==> src/rtl/ttc_pkg.sv <==
// Shared definitions for the CCB fast-command scheduler: command codes, orbit lengths
// and the resync sequencer state encoding. Sequencer is enabled by TTC_RESYNC_SEQ_EN.
package ttc_pkg;

  localparam logic [5:0] CMD_BC0        = 6'd1;
  localparam logic [5:0] CMD_L1RESET    = 6'd3;
  localparam logic [5:0] CMD_START_TRIG = 6'd6;
  localparam logic [5:0] CMD_STOP_TRIG  = 6'd7;

  localparam logic [11:0] LHC_CYCLE_LONG  = 12'd3564;
  localparam logic [11:0] LHC_CYCLE_SHORT = 12'd924;

  typedef enum logic [2:0] {
    SEQ_IDLE  = 3'd0,
    SEQ_STOP  = 3'd1,
    SEQ_L1R   = 3'd2,
    SEQ_ORB   = 3'd3,
    SEQ_START = 3'd4
  } seq_state_e;

  function automatic logic [11:0] lhc_cycle_len(input logic sel);
    return sel ? LHC_CYCLE_LONG : LHC_CYCLE_SHORT;
  endfunction

endpackage

==> src/rtl/ttc_resync_seq.sv <==
// Resync sequencer: stop_trigger, l1reset, bc0 on the last BX of the orbit, start_trigger.
// Only instantiated by ttc_cmd_sched when TTC_RESYNC_SEQ_EN is defined.
module ttc_resync_seq
  import ttc_pkg::*;
(
  input  logic        clk_i,
  input  logic        rst_i,
  input  logic        resync_req_i,
  input  logic [11:0] bxn_counter_i,
  input  logic [11:0] lhc_cycle_i,
  input  logic        seq_grant_i,
  output logic        seq_req_o,
  output logic [5:0]  seq_cmd_o,
  output logic        seq_busy_o,
  output logic        resync_drop_o
);

  seq_state_e state_q;
  logic       busy_q;
  logic       drop_q;
  logic       orb_match_s;

  // Equality also excludes any bxn at or beyond the orbit length.
  assign orb_match_s = (bxn_counter_i == (lhc_cycle_i - 12'd1));

  always_comb begin
    seq_req_o = 1'b0;
    seq_cmd_o = 6'd0;
    case (state_q)
      SEQ_STOP:  begin seq_req_o = 1'b1;        seq_cmd_o = CMD_STOP_TRIG;  end
      SEQ_L1R:   begin seq_req_o = 1'b1;        seq_cmd_o = CMD_L1RESET;    end
      SEQ_ORB:   begin seq_req_o = orb_match_s; seq_cmd_o = CMD_BC0;        end
      SEQ_START: begin seq_req_o = 1'b1;        seq_cmd_o = CMD_START_TRIG; end
      default:   begin seq_req_o = 1'b0;        seq_cmd_o = 6'd0;           end
    endcase
  end

  always_ff @(posedge clk_i) begin
    if (rst_i) begin
      state_q <= SEQ_IDLE;
      busy_q  <= 1'b0;
      drop_q  <= 1'b0;
    end else begin
      drop_q <= resync_req_i && (state_q != SEQ_IDLE);
      case (state_q)
        SEQ_IDLE: begin
          if (resync_req_i) begin
            state_q <= SEQ_STOP;
            busy_q  <= 1'b1;
          end
        end
        SEQ_STOP:  if (seq_grant_i) state_q <= SEQ_L1R;
        SEQ_L1R:   if (seq_grant_i) state_q <= SEQ_ORB;
        SEQ_ORB:   if (seq_grant_i) state_q <= SEQ_START;
        SEQ_START: begin
          if (seq_grant_i) begin
            state_q <= SEQ_IDLE;
            busy_q  <= 1'b0;
          end
        end
        default: begin
          state_q <= SEQ_IDLE;
          busy_q  <= 1'b0;
        end
      endcase
    end
  end

  assign seq_busy_o    = busy_q;
  assign resync_drop_o = drop_q;

endmodule

==> src/rtl/ttc_cmd_sched.sv <==
// CCB fast-command scheduler: holdoff, sequencer > tp > sc arbitration, registered outputs.
// Define TTC_RESYNC_SEQ_EN to compile in the resync sequencer.
module ttc_cmd_sched
  import ttc_pkg::*;
#(
  parameter int unsigned GAP_CYCLES = 8
) (
  input  logic        clk_i,
  input  logic        rst_i,
  input  logic        lhc_cycle_sel_i,
  input  logic [11:0] bxn_counter_i,
  input  logic        sc_req_i,
  input  logic [5:0]  sc_cmd_i,
  output logic        sc_ack_o,
  input  logic        tp_req_i,
  input  logic [5:0]  tp_cmd_i,
  input  logic [11:0] tp_bx_i,
  output logic        tp_ack_o,
  input  logic        resync_req_i,
  output logic        seq_busy_o,
  output logic        resync_drop_o,
  output logic [5:0]  ccb_cmd_o,
  output logic        ccb_cmd_strobe_o
);

  // The counter becomes visible one cycle after the grant, so loading GAP-1
  // spaces consecutive strobes by exactly GAP_CYCLES.
  localparam logic [7:0] HOLD_LOAD = 8'(GAP_CYCLES - 1);

  logic [7:0] holdoff_q, holdoff_d;
  logic [5:0] cmd_q, cmd_d;
  logic       strobe_q, strobe_d;
  logic       sc_ack_q, tp_ack_q;
  logic       sc_grant_s, tp_grant_s, seq_grant_s;
  logic       seq_req_s;
  logic [5:0] seq_cmd_s;
  logic       tp_match_s;

`ifdef TTC_RESYNC_SEQ_EN
  logic [11:0] lhc_cycle_s;
  assign lhc_cycle_s = lhc_cycle_len(lhc_cycle_sel_i);

  ttc_resync_seq u_seq (
    .clk_i         (clk_i),
    .rst_i         (rst_i),
    .resync_req_i  (resync_req_i),
    .bxn_counter_i (bxn_counter_i),
    .lhc_cycle_i   (lhc_cycle_s),
    .seq_grant_i   (seq_grant_s),
    .seq_req_o     (seq_req_s),
    .seq_cmd_o     (seq_cmd_s),
    .seq_busy_o    (seq_busy_o),
    .resync_drop_o (resync_drop_o)
  );
`else
  logic unused_seq_inputs_s;
  assign unused_seq_inputs_s = resync_req_i ^ lhc_cycle_sel_i;
  assign seq_req_s     = 1'b0;
  assign seq_cmd_s     = 6'd0;
  assign seq_busy_o    = 1'b0;
  assign resync_drop_o = 1'b0;
`endif

  assign tp_match_s = tp_req_i && (bxn_counter_i == tp_bx_i);

  always_comb begin
    sc_grant_s  = 1'b0;
    tp_grant_s  = 1'b0;
    seq_grant_s = 1'b0;
    cmd_d       = cmd_q;
    if (holdoff_q == 8'd0) begin
      if (seq_req_s) begin
        seq_grant_s = 1'b1;
        cmd_d       = seq_cmd_s;
      end else if (tp_match_s) begin
        tp_grant_s = 1'b1;
        cmd_d      = tp_cmd_i;
      end else if (sc_req_i) begin
        sc_grant_s = 1'b1;
        cmd_d      = sc_cmd_i;
      end else begin
        cmd_d = cmd_q;
      end
    end else begin
      cmd_d = cmd_q;
    end
  end

  assign strobe_d = seq_grant_s | tp_grant_s | sc_grant_s;

  always_comb begin
    holdoff_d = holdoff_q;
    if (strobe_d) begin
      holdoff_d = HOLD_LOAD;
    end else if (holdoff_q != 8'd0) begin
      holdoff_d = holdoff_q - 8'd1;
    end else begin
      holdoff_d = holdoff_q;
    end
  end

  always_ff @(posedge clk_i) begin
    if (rst_i) begin
      holdoff_q <= 8'd0;
      cmd_q     <= 6'd0;
      strobe_q  <= 1'b0;
      sc_ack_q  <= 1'b0;
      tp_ack_q  <= 1'b0;
    end else begin
      holdoff_q <= holdoff_d;
      cmd_q     <= cmd_d;
      strobe_q  <= strobe_d;
      sc_ack_q  <= sc_grant_s;
      tp_ack_q  <= tp_grant_s;
    end
  end

  assign ccb_cmd_o        = cmd_q;
  assign ccb_cmd_strobe_o = strobe_q;
  assign sc_ack_o         = sc_ack_q;
  assign tp_ack_o         = tp_ack_q;

endmodule

==> config.mk <==
export PLATFORM = ihp-sg13g2
export DESIGN_NAME = ttc_cmd_sched
export DESIGN_NICKNAME = d
export VERILOG_FILES = /design/src/rtl/ttc_pkg.sv /design/src/rtl/ttc_resync_seq.sv /design/src/rtl/ttc_cmd_sched.sv
export SDC_FILE = /design/constraint.sdc
export NUM_CORES = 1
export LEC_CHECK = 0
export CORE_AREA = 20 20 83 86
export CTS_CLUSTER_SIZE = 8
export DETAILED_ROUTE_END_ITERATION = 6
export DIE_AREA = 0 0 103 106
export DONT_BUFFER_PORTS = 1
export PLACE_DENSITY = 0.66
export SLEW_MARGIN = 40
export SYNTH_ARGS = -nofsm -noshare
export SYNTH_HDL_FRONTEND = slang
export SYNTH_SLANG_ARGS = --single-unit
export TNS_END_PERCENT = 100
==> constraint.sdc <==
create_clock -name clk_i -period 1.5 [get_ports clk_i]
set_input_delay 0 -clock clk_i [delete_from_list [all_inputs] [get_ports clk_i]]
set_output_delay 0 -clock clk_i [all_outputs]
set_load 0.1 [all_outputs]
==> Word level (Yosys, flattened, before mapping) <==
Index checks and enable logic that the tools add are counted.
W data, S select, Z words.
{ "totals": {"out_inout_bits": 11, "wordCells": 25, "regBits": 17} }
{ "op_classes": {"eq_ne": 1, "mux": 9, "bitwise_logic": 1, "addsub": 1, "reduce_logical": 7} }
{ "op_table": {"columns": ["cell", "count"], "rows": [
  ["$eq A12 B12 Y1", 1],
  ["$mux W6", 2],
  ["$logic_not A8 Y1", 1],
  ["$reduce_bool A8 Y1", 1],
  ["$sub A8 B1 Y8 const B", 1],
  ["$mux W3", 2],
  ["$mux W1", 5],
  ["$reduce_bool A2 Y1", 2],
  ["$reduce_and A2 Y1", 1],
  ["$reduce_or A2 Y1", 1],
  ["$logic_and A1 B1 Y1", 1],
  ["$or A1 B1 Y1", 1]
]} }

==> Logic depth before layout (Yosys ltp) <==
Gate-level depths: netlist (run 1).
{ "depth": {"depth_word": 6, "ltp_mapped": 6} }

==> Worst setup path before layout (run 1) <==
OpenSTA, ideal clock, no wires.
{ "synth_path": {"path_kind": "register to register", "from": "register holdoff_q[0]", "to": "register cmd_q[2], in the netlist ccb_cmd_o[2]", "slack_ns": 0.465, "n_path_buf": 1, "synth_period_minus_slack_ns": 1.035, "stages_incl_launch_ff": 7, "arrival_ns": 0.908, "path_cell_list": "dfrbpq_1 > nor4_2 > nand3_1 > buf_2 > mux2_1 > nor2_1 > nor3_2"} }
{ "synth_via": {"elab_chain_cells": 2} }
{ "synth_lines": {"columns": ["item", "line_no", "source"], "rows": [
  ["from (decl)", "ttc_cmd_sched.sv:30", "logic [7:0] holdoff_q, holdoff_d;"],
  ["from (signal assigned)", "ttc_cmd_sched.sv:110", "holdoff_q <= holdoff_d;"],
  ["$logic_not A8 Y1", "ttc_cmd_sched.sv:71", "if (holdoff_q == 8'd0) begin"],
  ["$reduce_and A2 Y1 (no source line)", null, null],
  ["to (signal assigned)", "ttc_cmd_sched.sv:111", "cmd_q <= cmd_d;"],
  ["to (decl)", "ttc_cmd_sched.sv:31", "logic [5:0] cmd_q, cmd_d;"]
]} }
Every way passes these cells.
A chain may end at the register's enable or synchronous reset.

==> Worst setup path after layout (run 1) <==
{ "layout_path": {"from": "register holdoff_q[0]", "to": "register cmd_q[4], in the netlist ccb_cmd_o[4]"} }
The elaborated chain is that of the path after synthesis.

==> impl_metrics.env, run 1 <==
export IMPL_metal3_usage=0.0876
export IMPL_busiest_layer="Metal2"
export IMPL_path_clk_slew_ps=50
export IMPL_portBuffers=0
export IMPL_finClkSkew_ps=5.47
export IMPL_power_uw=1200
export IMPL_wire_per_inst_um=26.0
export IMPL_max_freq_ghz=0.791
export IMPL_cts_max_level=2
export IMPL_ios=53
export IMPL_cts_tree="done"
export IMPL_power_density_nw_per_um2=557
export IMPL_rr_worst_depth=6
export IMPL_yosys_warnings=1
export IMPL_drv_fanout=0
export IMPL_holdPathStages=2
export IMPL_ys_seq_elements=17
export IMPL_crit_fanout=8
export IMPL_hold_class="input pin to flip-flop"
export IMPL_cp_slowest_cell="nor4_2"
export IMPL_ys_types=27
export IMPL_place_congestion=0.631
export IMPL_clock_sinks=17
export IMPL_fin_util=0.573
export IMPL_avgSynthCellArea_um2=17.8
export IMPL_max_slew_margin=0.829
export IMPL_rows=16
export IMPL_die_area_um2=10900
export IMPL_crit_arrival_ps=1310
export IMPL_end_kind="flip-flop"
export IMPL_drive_gt1_frac=0.142
export IMPL_setup_viol=0
export IMPL_tns_ps=0
export IMPL_synth_area_leaders="dfrbpq_1 43%, mux2_1 10%, xnor2_1 9.1%"
export IMPL_taps=0
export IMPL_worst_slew_pin_slew_ps=429
export IMPL_fin_area_um2=2160
export IMPL_routed_wl_um=3670
export IMPL_grt_pass1_wl_um=5750
export IMPL_globalRoute_totalOverflow=0
export IMPL_synthCells=108
export IMPL_critical_path_required_ps=1550
export IMPL_metal2_length_um=1810
export IMPL_vias=778
export IMPL_cts_root_buf="buf_2"
export IMPL_yosys_area_top_type_share=0.434
export IMPL_die_width_um=103
export IMPL_cts_resized=0
export IMPL_postRouteAntennaNets=0
export IMPL_synth_top_cell_by_area="dfrbpq_1"
export IMPL_grt_max_degree=18
export IMPL_grt_pass1_vias=848
export IMPL_min_period_ps=1260
export IMPL_wl_metal4_um=8
export IMPL_leakagePower_uw=0.108
export IMPL_path_cells="nor4_2, nand2_2, buf_1, mux2_1, nor2b_1, nor3_2"
export IMPL_remaining_drc_errors=0
export IMPL_ir_worst_vdd_mv=3.23
export IMPL_fin_nets=182
export IMPL_netlist_top_cells_count="17 x dfrbpq_1, 12 x xnor2_1, 11 x mux2_1"
export IMPL_crit_type="flip-flop to flip-flop"
export IMPL_startpoint_type="flip-flop"
export IMPL_worstSkewPairLatency_ps=180
export IMPL_syn_area_um2=1920
export IMPL_grt_use_metal4=0
export IMPL_synth_most_common_cell="dfrbpq_1"
export IMPL_syn_to_final_growth_pct=12.7
export IMPL_dr_pass1_iters=4
export IMPL_status="completed"
export IMPL_rsz0062_at_grt="false"
export IMPL_postPlaceCellArea_um2=2050
export IMPL_via_per_inst=5.52
export IMPL_cap_violations=0
export IMPL_numCtsBuffers=5
export IMPL_synth_seq_area_share=0.434
export IMPL_groute_usage_overall=0.0515
export IMPL_dr_wl_metal3_um=1860
export IMPL_max_stage_delay_ps=270
export IMPL_drt_iter0_drc=29
export IMPL_cts_buffer_depth=2
export IMPL_fin_crit_sh=0.842
export IMPL_core_area_um2=3770
export IMPL_initial_core_util=0.508
export IMPL_drv_slew=0
export IMPL_hold_viol=0
export IMPL_antenna_diode_count=0
export IMPL_die_h_um=106
export IMPL_grt_use_metal2=0.124
export IMPL_hpwl_um=2990
export IMPL_antenna_found_initial=0
export IMPL_synth_top_flop_cell="dfrbpq_1"
==> report_power, final <==
part           switching [µW]  total [µW]  internal [µW]
clock                    99.9         172           72.1
sequential               45.3         713            668
combinational             186         320            134
==> layout make-up <==
cell class	count	area (µm²)
tie cells	19	138
flip-flops and latches	17	833
clock buffers	5	45.4
clock inverters	3	16.3
inverters	3	18.1
fillers	217	1610
repair buffers	14	120
multi-input cells	80	991
==> placed cells by master (no fill, tap or decap), drive strengths merged <==
cell / synthesis / routed
dfrbpq: 17 / 17
xnor2: 12 / 12
mux2: 12 / 12
inv: 3 / 6
nand2b: 4 / 4
o21ai: 4 / 4
buf: 6 / 17
dlygate4sd3: 0 / 2
nor2b: 8 / 8
nand2: 4 / 4
nor3: 16 / 16
xor2: 1 / 1
tielo: 1 / 2
nand4: 2 / 2
a21oi: 3 / 3
nand3: 2 / 2
nor2: 8 / 8
tiehi: 1 / 17
nor4: 4 / 4
==> registers in the layout, summed over array words and instances, names as in the netlist <==
| register | flops |
|---|---|
| tp_ack_o | 1 |
| sc_ack_o | 1 |
| ccb_cmd_strobe_o | 1 |
| holdoff_q | 8 |
| ccb_cmd_o | 6 |
==> timing repair <==
item / CTS / global route
setup buffers: 0 / 0
hold buffers: 2 / 0
endpoints found under the hold margin: 17 / 0
==> metal layers <==
layer	vias to the layer above	share of wire
Metal5	-	0
Metal4	0	0.0022
Metal2	350	0.49
Metal3	4	0.51
Metal1	424	-
==> critical path: cells and delay by family (launching register included) <==
family / cells / cell delay, ps
AND/OR/NAND/NOR: 4 / 530
multiplexers: 1 / 170
flip-flops: 1 / 230
buffers and inverters: 1 / 190
==> logic make-up after synthesis <==
kind of cell / after synthesis / share of synthesized area
AO/OA/AOI/OAI: 7 / 0.0331
XOR/XNOR: 13 / 0.0984
buffers and inverters: 9 / 0.0416
flip-flops: 17 / 0.434
multiplexers: 12 / 0.114
other: 2 / 0.00757
AND/OR/NAND/NOR: 48 / 0.271
==> stage by stage <==
| step | instances | worst slack [ps] | hold WS, ps |
|---|---|---|---|
| final | 141 | 236 | 11.3 |
| after global routing | 141 | 104 | 4.95 |
| after CTS | 139 | 222 | 8.50 |
| after detailed placement | 129 | 254 | 63.7 |
| after global placement | 129 | 300 | 62.4 |
| after floorplan | 125 | 465 | 90.3 |
==> worst paths after layout <==
path | startpoint | endpoint | slack (ps)
worst min register to register | holdoff_q[3]$_SDFFE_PP0P_ | holdoff_q[3]$_SDFFE_PP0P_ | 330
worst min-delay path | sc_req_i | holdoff_q[0]$_SDFFE_PP0P_ | 10
worst max-delay path | holdoff_q[0]$_SDFFE_PP0P_ | ccb_cmd_o[4]$_SDFFE_PP0P_ | 240
worst max register to register | holdoff_q[0]$_SDFFE_PP0P_ | ccb_cmd_o[4]$_SDFFE_PP0P_ | 240
(Power assumes the default switching activity.)
==> run 2, diff against run 1 <==
clock period = 1.2 ns   (was 1.5 ns; I/O delays follow)
==> run 2 against run 1 <==
Compared with the run above:
- clock power increased by 27%
- via count fell by 4.2%
- register-to-register slack got worse by 160 ps
- largest cell class unchanged
- routed wire length increased by 0.57%
- critical path depth unchanged
- largest power group unchanged
==> impl_metrics.env, run 2 (synthesis gave the netlist of run 1 again) <==
export IMPL_antenna_diode_count=0
export IMPL_ir_worst_vdd_mv=5.55
export IMPL_regMostFlops="holdoff_q"
export IMPL_cap_violations=0
export IMPL_die_area_um2=10900
export IMPL_drt_iter0_drc=32
export IMPL_die_h_um=106
export IMPL_routed_wl_um=3690
export IMPL_cts_max_level=2
export IMPL_cts_root_buf="buf_2"
export IMPL_startpoint_type="flip-flop"
export IMPL_min_period_ps=1120
export IMPL_cts_buffer_depth=2
export IMPL_remaining_drc_errors=0
export IMPL_leakagePower_uw=0.107
export IMPL_metal2_length_um=1830
export IMPL_power_uw=1530
export IMPL_via_per_inst=5.21
export IMPL_clock_sinks=17
export IMPL_die_width_um=103
export IMPL_taps=0
export IMPL_setup_viol=0
export IMPL_setup_ws_ps=80.6
export IMPL_drive_gt1_frac=0.154
export IMPL_core_area_um2=3770
export IMPL_grt_max_degree=18
export IMPL_max_freq_ghz=0.893
export IMPL_worst_slew_pin_slew_ps=425
export IMPL_power_density_nw_per_um2=699
export IMPL_groute_usage_overall=0.0495
export IMPL_end_kind="flip-flop"
export IMPL_cts_setup_buffers=0
export IMPL_rsz0062_at_grt="false"
export IMPL_portBuffers=0
export IMPL_hold_ws_ps=16.5
export IMPL_ios=53
export IMPL_nFillCells=209
export IMPL_place_ws_ps=90.6
export IMPL_status="completed"
export IMPL_syn_to_final_growth_pct=13.9
export IMPL_place_congestion=0.629
export IMPL_critical_path_required_ps=1260
export IMPL_drv_slew=0
export IMPL_finClkSkew_ps=9.65
export IMPL_crit_fanout=6
export IMPL_initial_core_util=0.508
export IMPL_hold_class="input pin to flip-flop"
export IMPL_max_slew_margin=0.831
export IMPL_crit_type="flip-flop to flip-flop"
export IMPL_wire_per_inst_um=25.8
export IMPL_fin_crit_sh=0.933
export IMPL_dr_wl_metal3_um=1840
export IMPL_antenna_found_initial=0
export IMPL_dr_pass1_iters=2
export IMPL_numCtsBuffers=5
export IMPL_most_common_layout_cells="17 x dfrbpq_1, 17 x tiehi, 12 x xnor2_1, 12 x buf_1, 11 x mux2_1"
export IMPL_grt_pass1_vias=770
export IMPL_tns_ps=0
export IMPL_fin_nets=184
export IMPL_vias=745
export IMPL_globalRoute_totalOverflow=0
export IMPL_fin_util=0.579
export IMPL_hpwl_um=3050
export IMPL_crit_arrival_ps=1180
export IMPL_postRouteAntennaNets=0
export IMPL_wl_metal4_um=24
export IMPL_largest_reg_flops=8
export IMPL_rows=16
export IMPL_grt_pass1_wl_um=5500
export IMPL_hold_viol=0
export IMPL_drv_fanout=0
export IMPL_path_clk_slew_ps=60
export IMPL_worstSkewPairLatency_ps=190
export IMPL_reg2reg_setup_slack_ps=80
export IMPL_cts_tree="done"
run 2: cell count changes in the layout (fill, tap and decap cells not counted), sizes merged:
cell	previous run	this run
buf	17	19
run 2: critical path, cell delays in order, from the launching register on:
cell	delay, ps
dfrbpq_1	230
nor4_2	210
nand3_1	110
buf_2	140
mux2_1	160
nor2_1	50
nor3_2	90
run 2: layout make-up:
type | count | area (µm²) | share of cell area
tie cells | 19 | 138 | 0.0631
inverters | 3 | 18.1 | 0.00831
repair buffers | 16 | 143 | 0.0656
multi-input cells | 80 | 991 | 0.453
clock buffers | 5 | 45.4 | 0.0208
clock inverters | 3 | 16.3 | 0.00748
flip-flops and latches | 17 | 833 | 0.381
run 2: where the power goes:
group          internal [µW]  total, µW  switching, µW
Clock                   90.2        219            129
Combinational            185        417            233
Sequential               834        890           56.0
Total                   1110       1530            418
run 2: stage by stage:
step	cells	cell area (µm²)
3_5_place_dp	131	2080
3_3_place_gp	131	2080
6_report	143	2180
5_1_grt	143	2180
2_1_floorplan	125	2040
4_1_cts	141	2170
run 2: repair_timing:
action	4_1_cts	5_1_grt
hold buffers	2	0
hold endpoints to repair	17	0
resized for setup	0	0
run 2: worst paths after layout:
kind,startpoint,to,cells after the start
worst max-delay path,holdoff_q[0]$_SDFFE_PP0P_,ccb_cmd_o[0]$_SDFFE_PP0P_,6
worst min-delay path,sc_req_i,holdoff_q[0]$_SDFFE_PP0P_,2
worst max register to register,holdoff_q[0]$_SDFFE_PP0P_,ccb_cmd_o[0]$_SDFFE_PP0P_,6
worst min register to register,holdoff_q[3]$_SDFFE_PP0P_,holdoff_q[3]$_SDFFE_PP0P_,2
run 2: per-layer routing:
metal,share of wire,vias up,global-route usage
Metal1,-,429,-
Metal2,0.50,312,0.116
Metal3,0.50,4,0.0862
Metal4,0.0065,0,0
Metal5,0,-,0
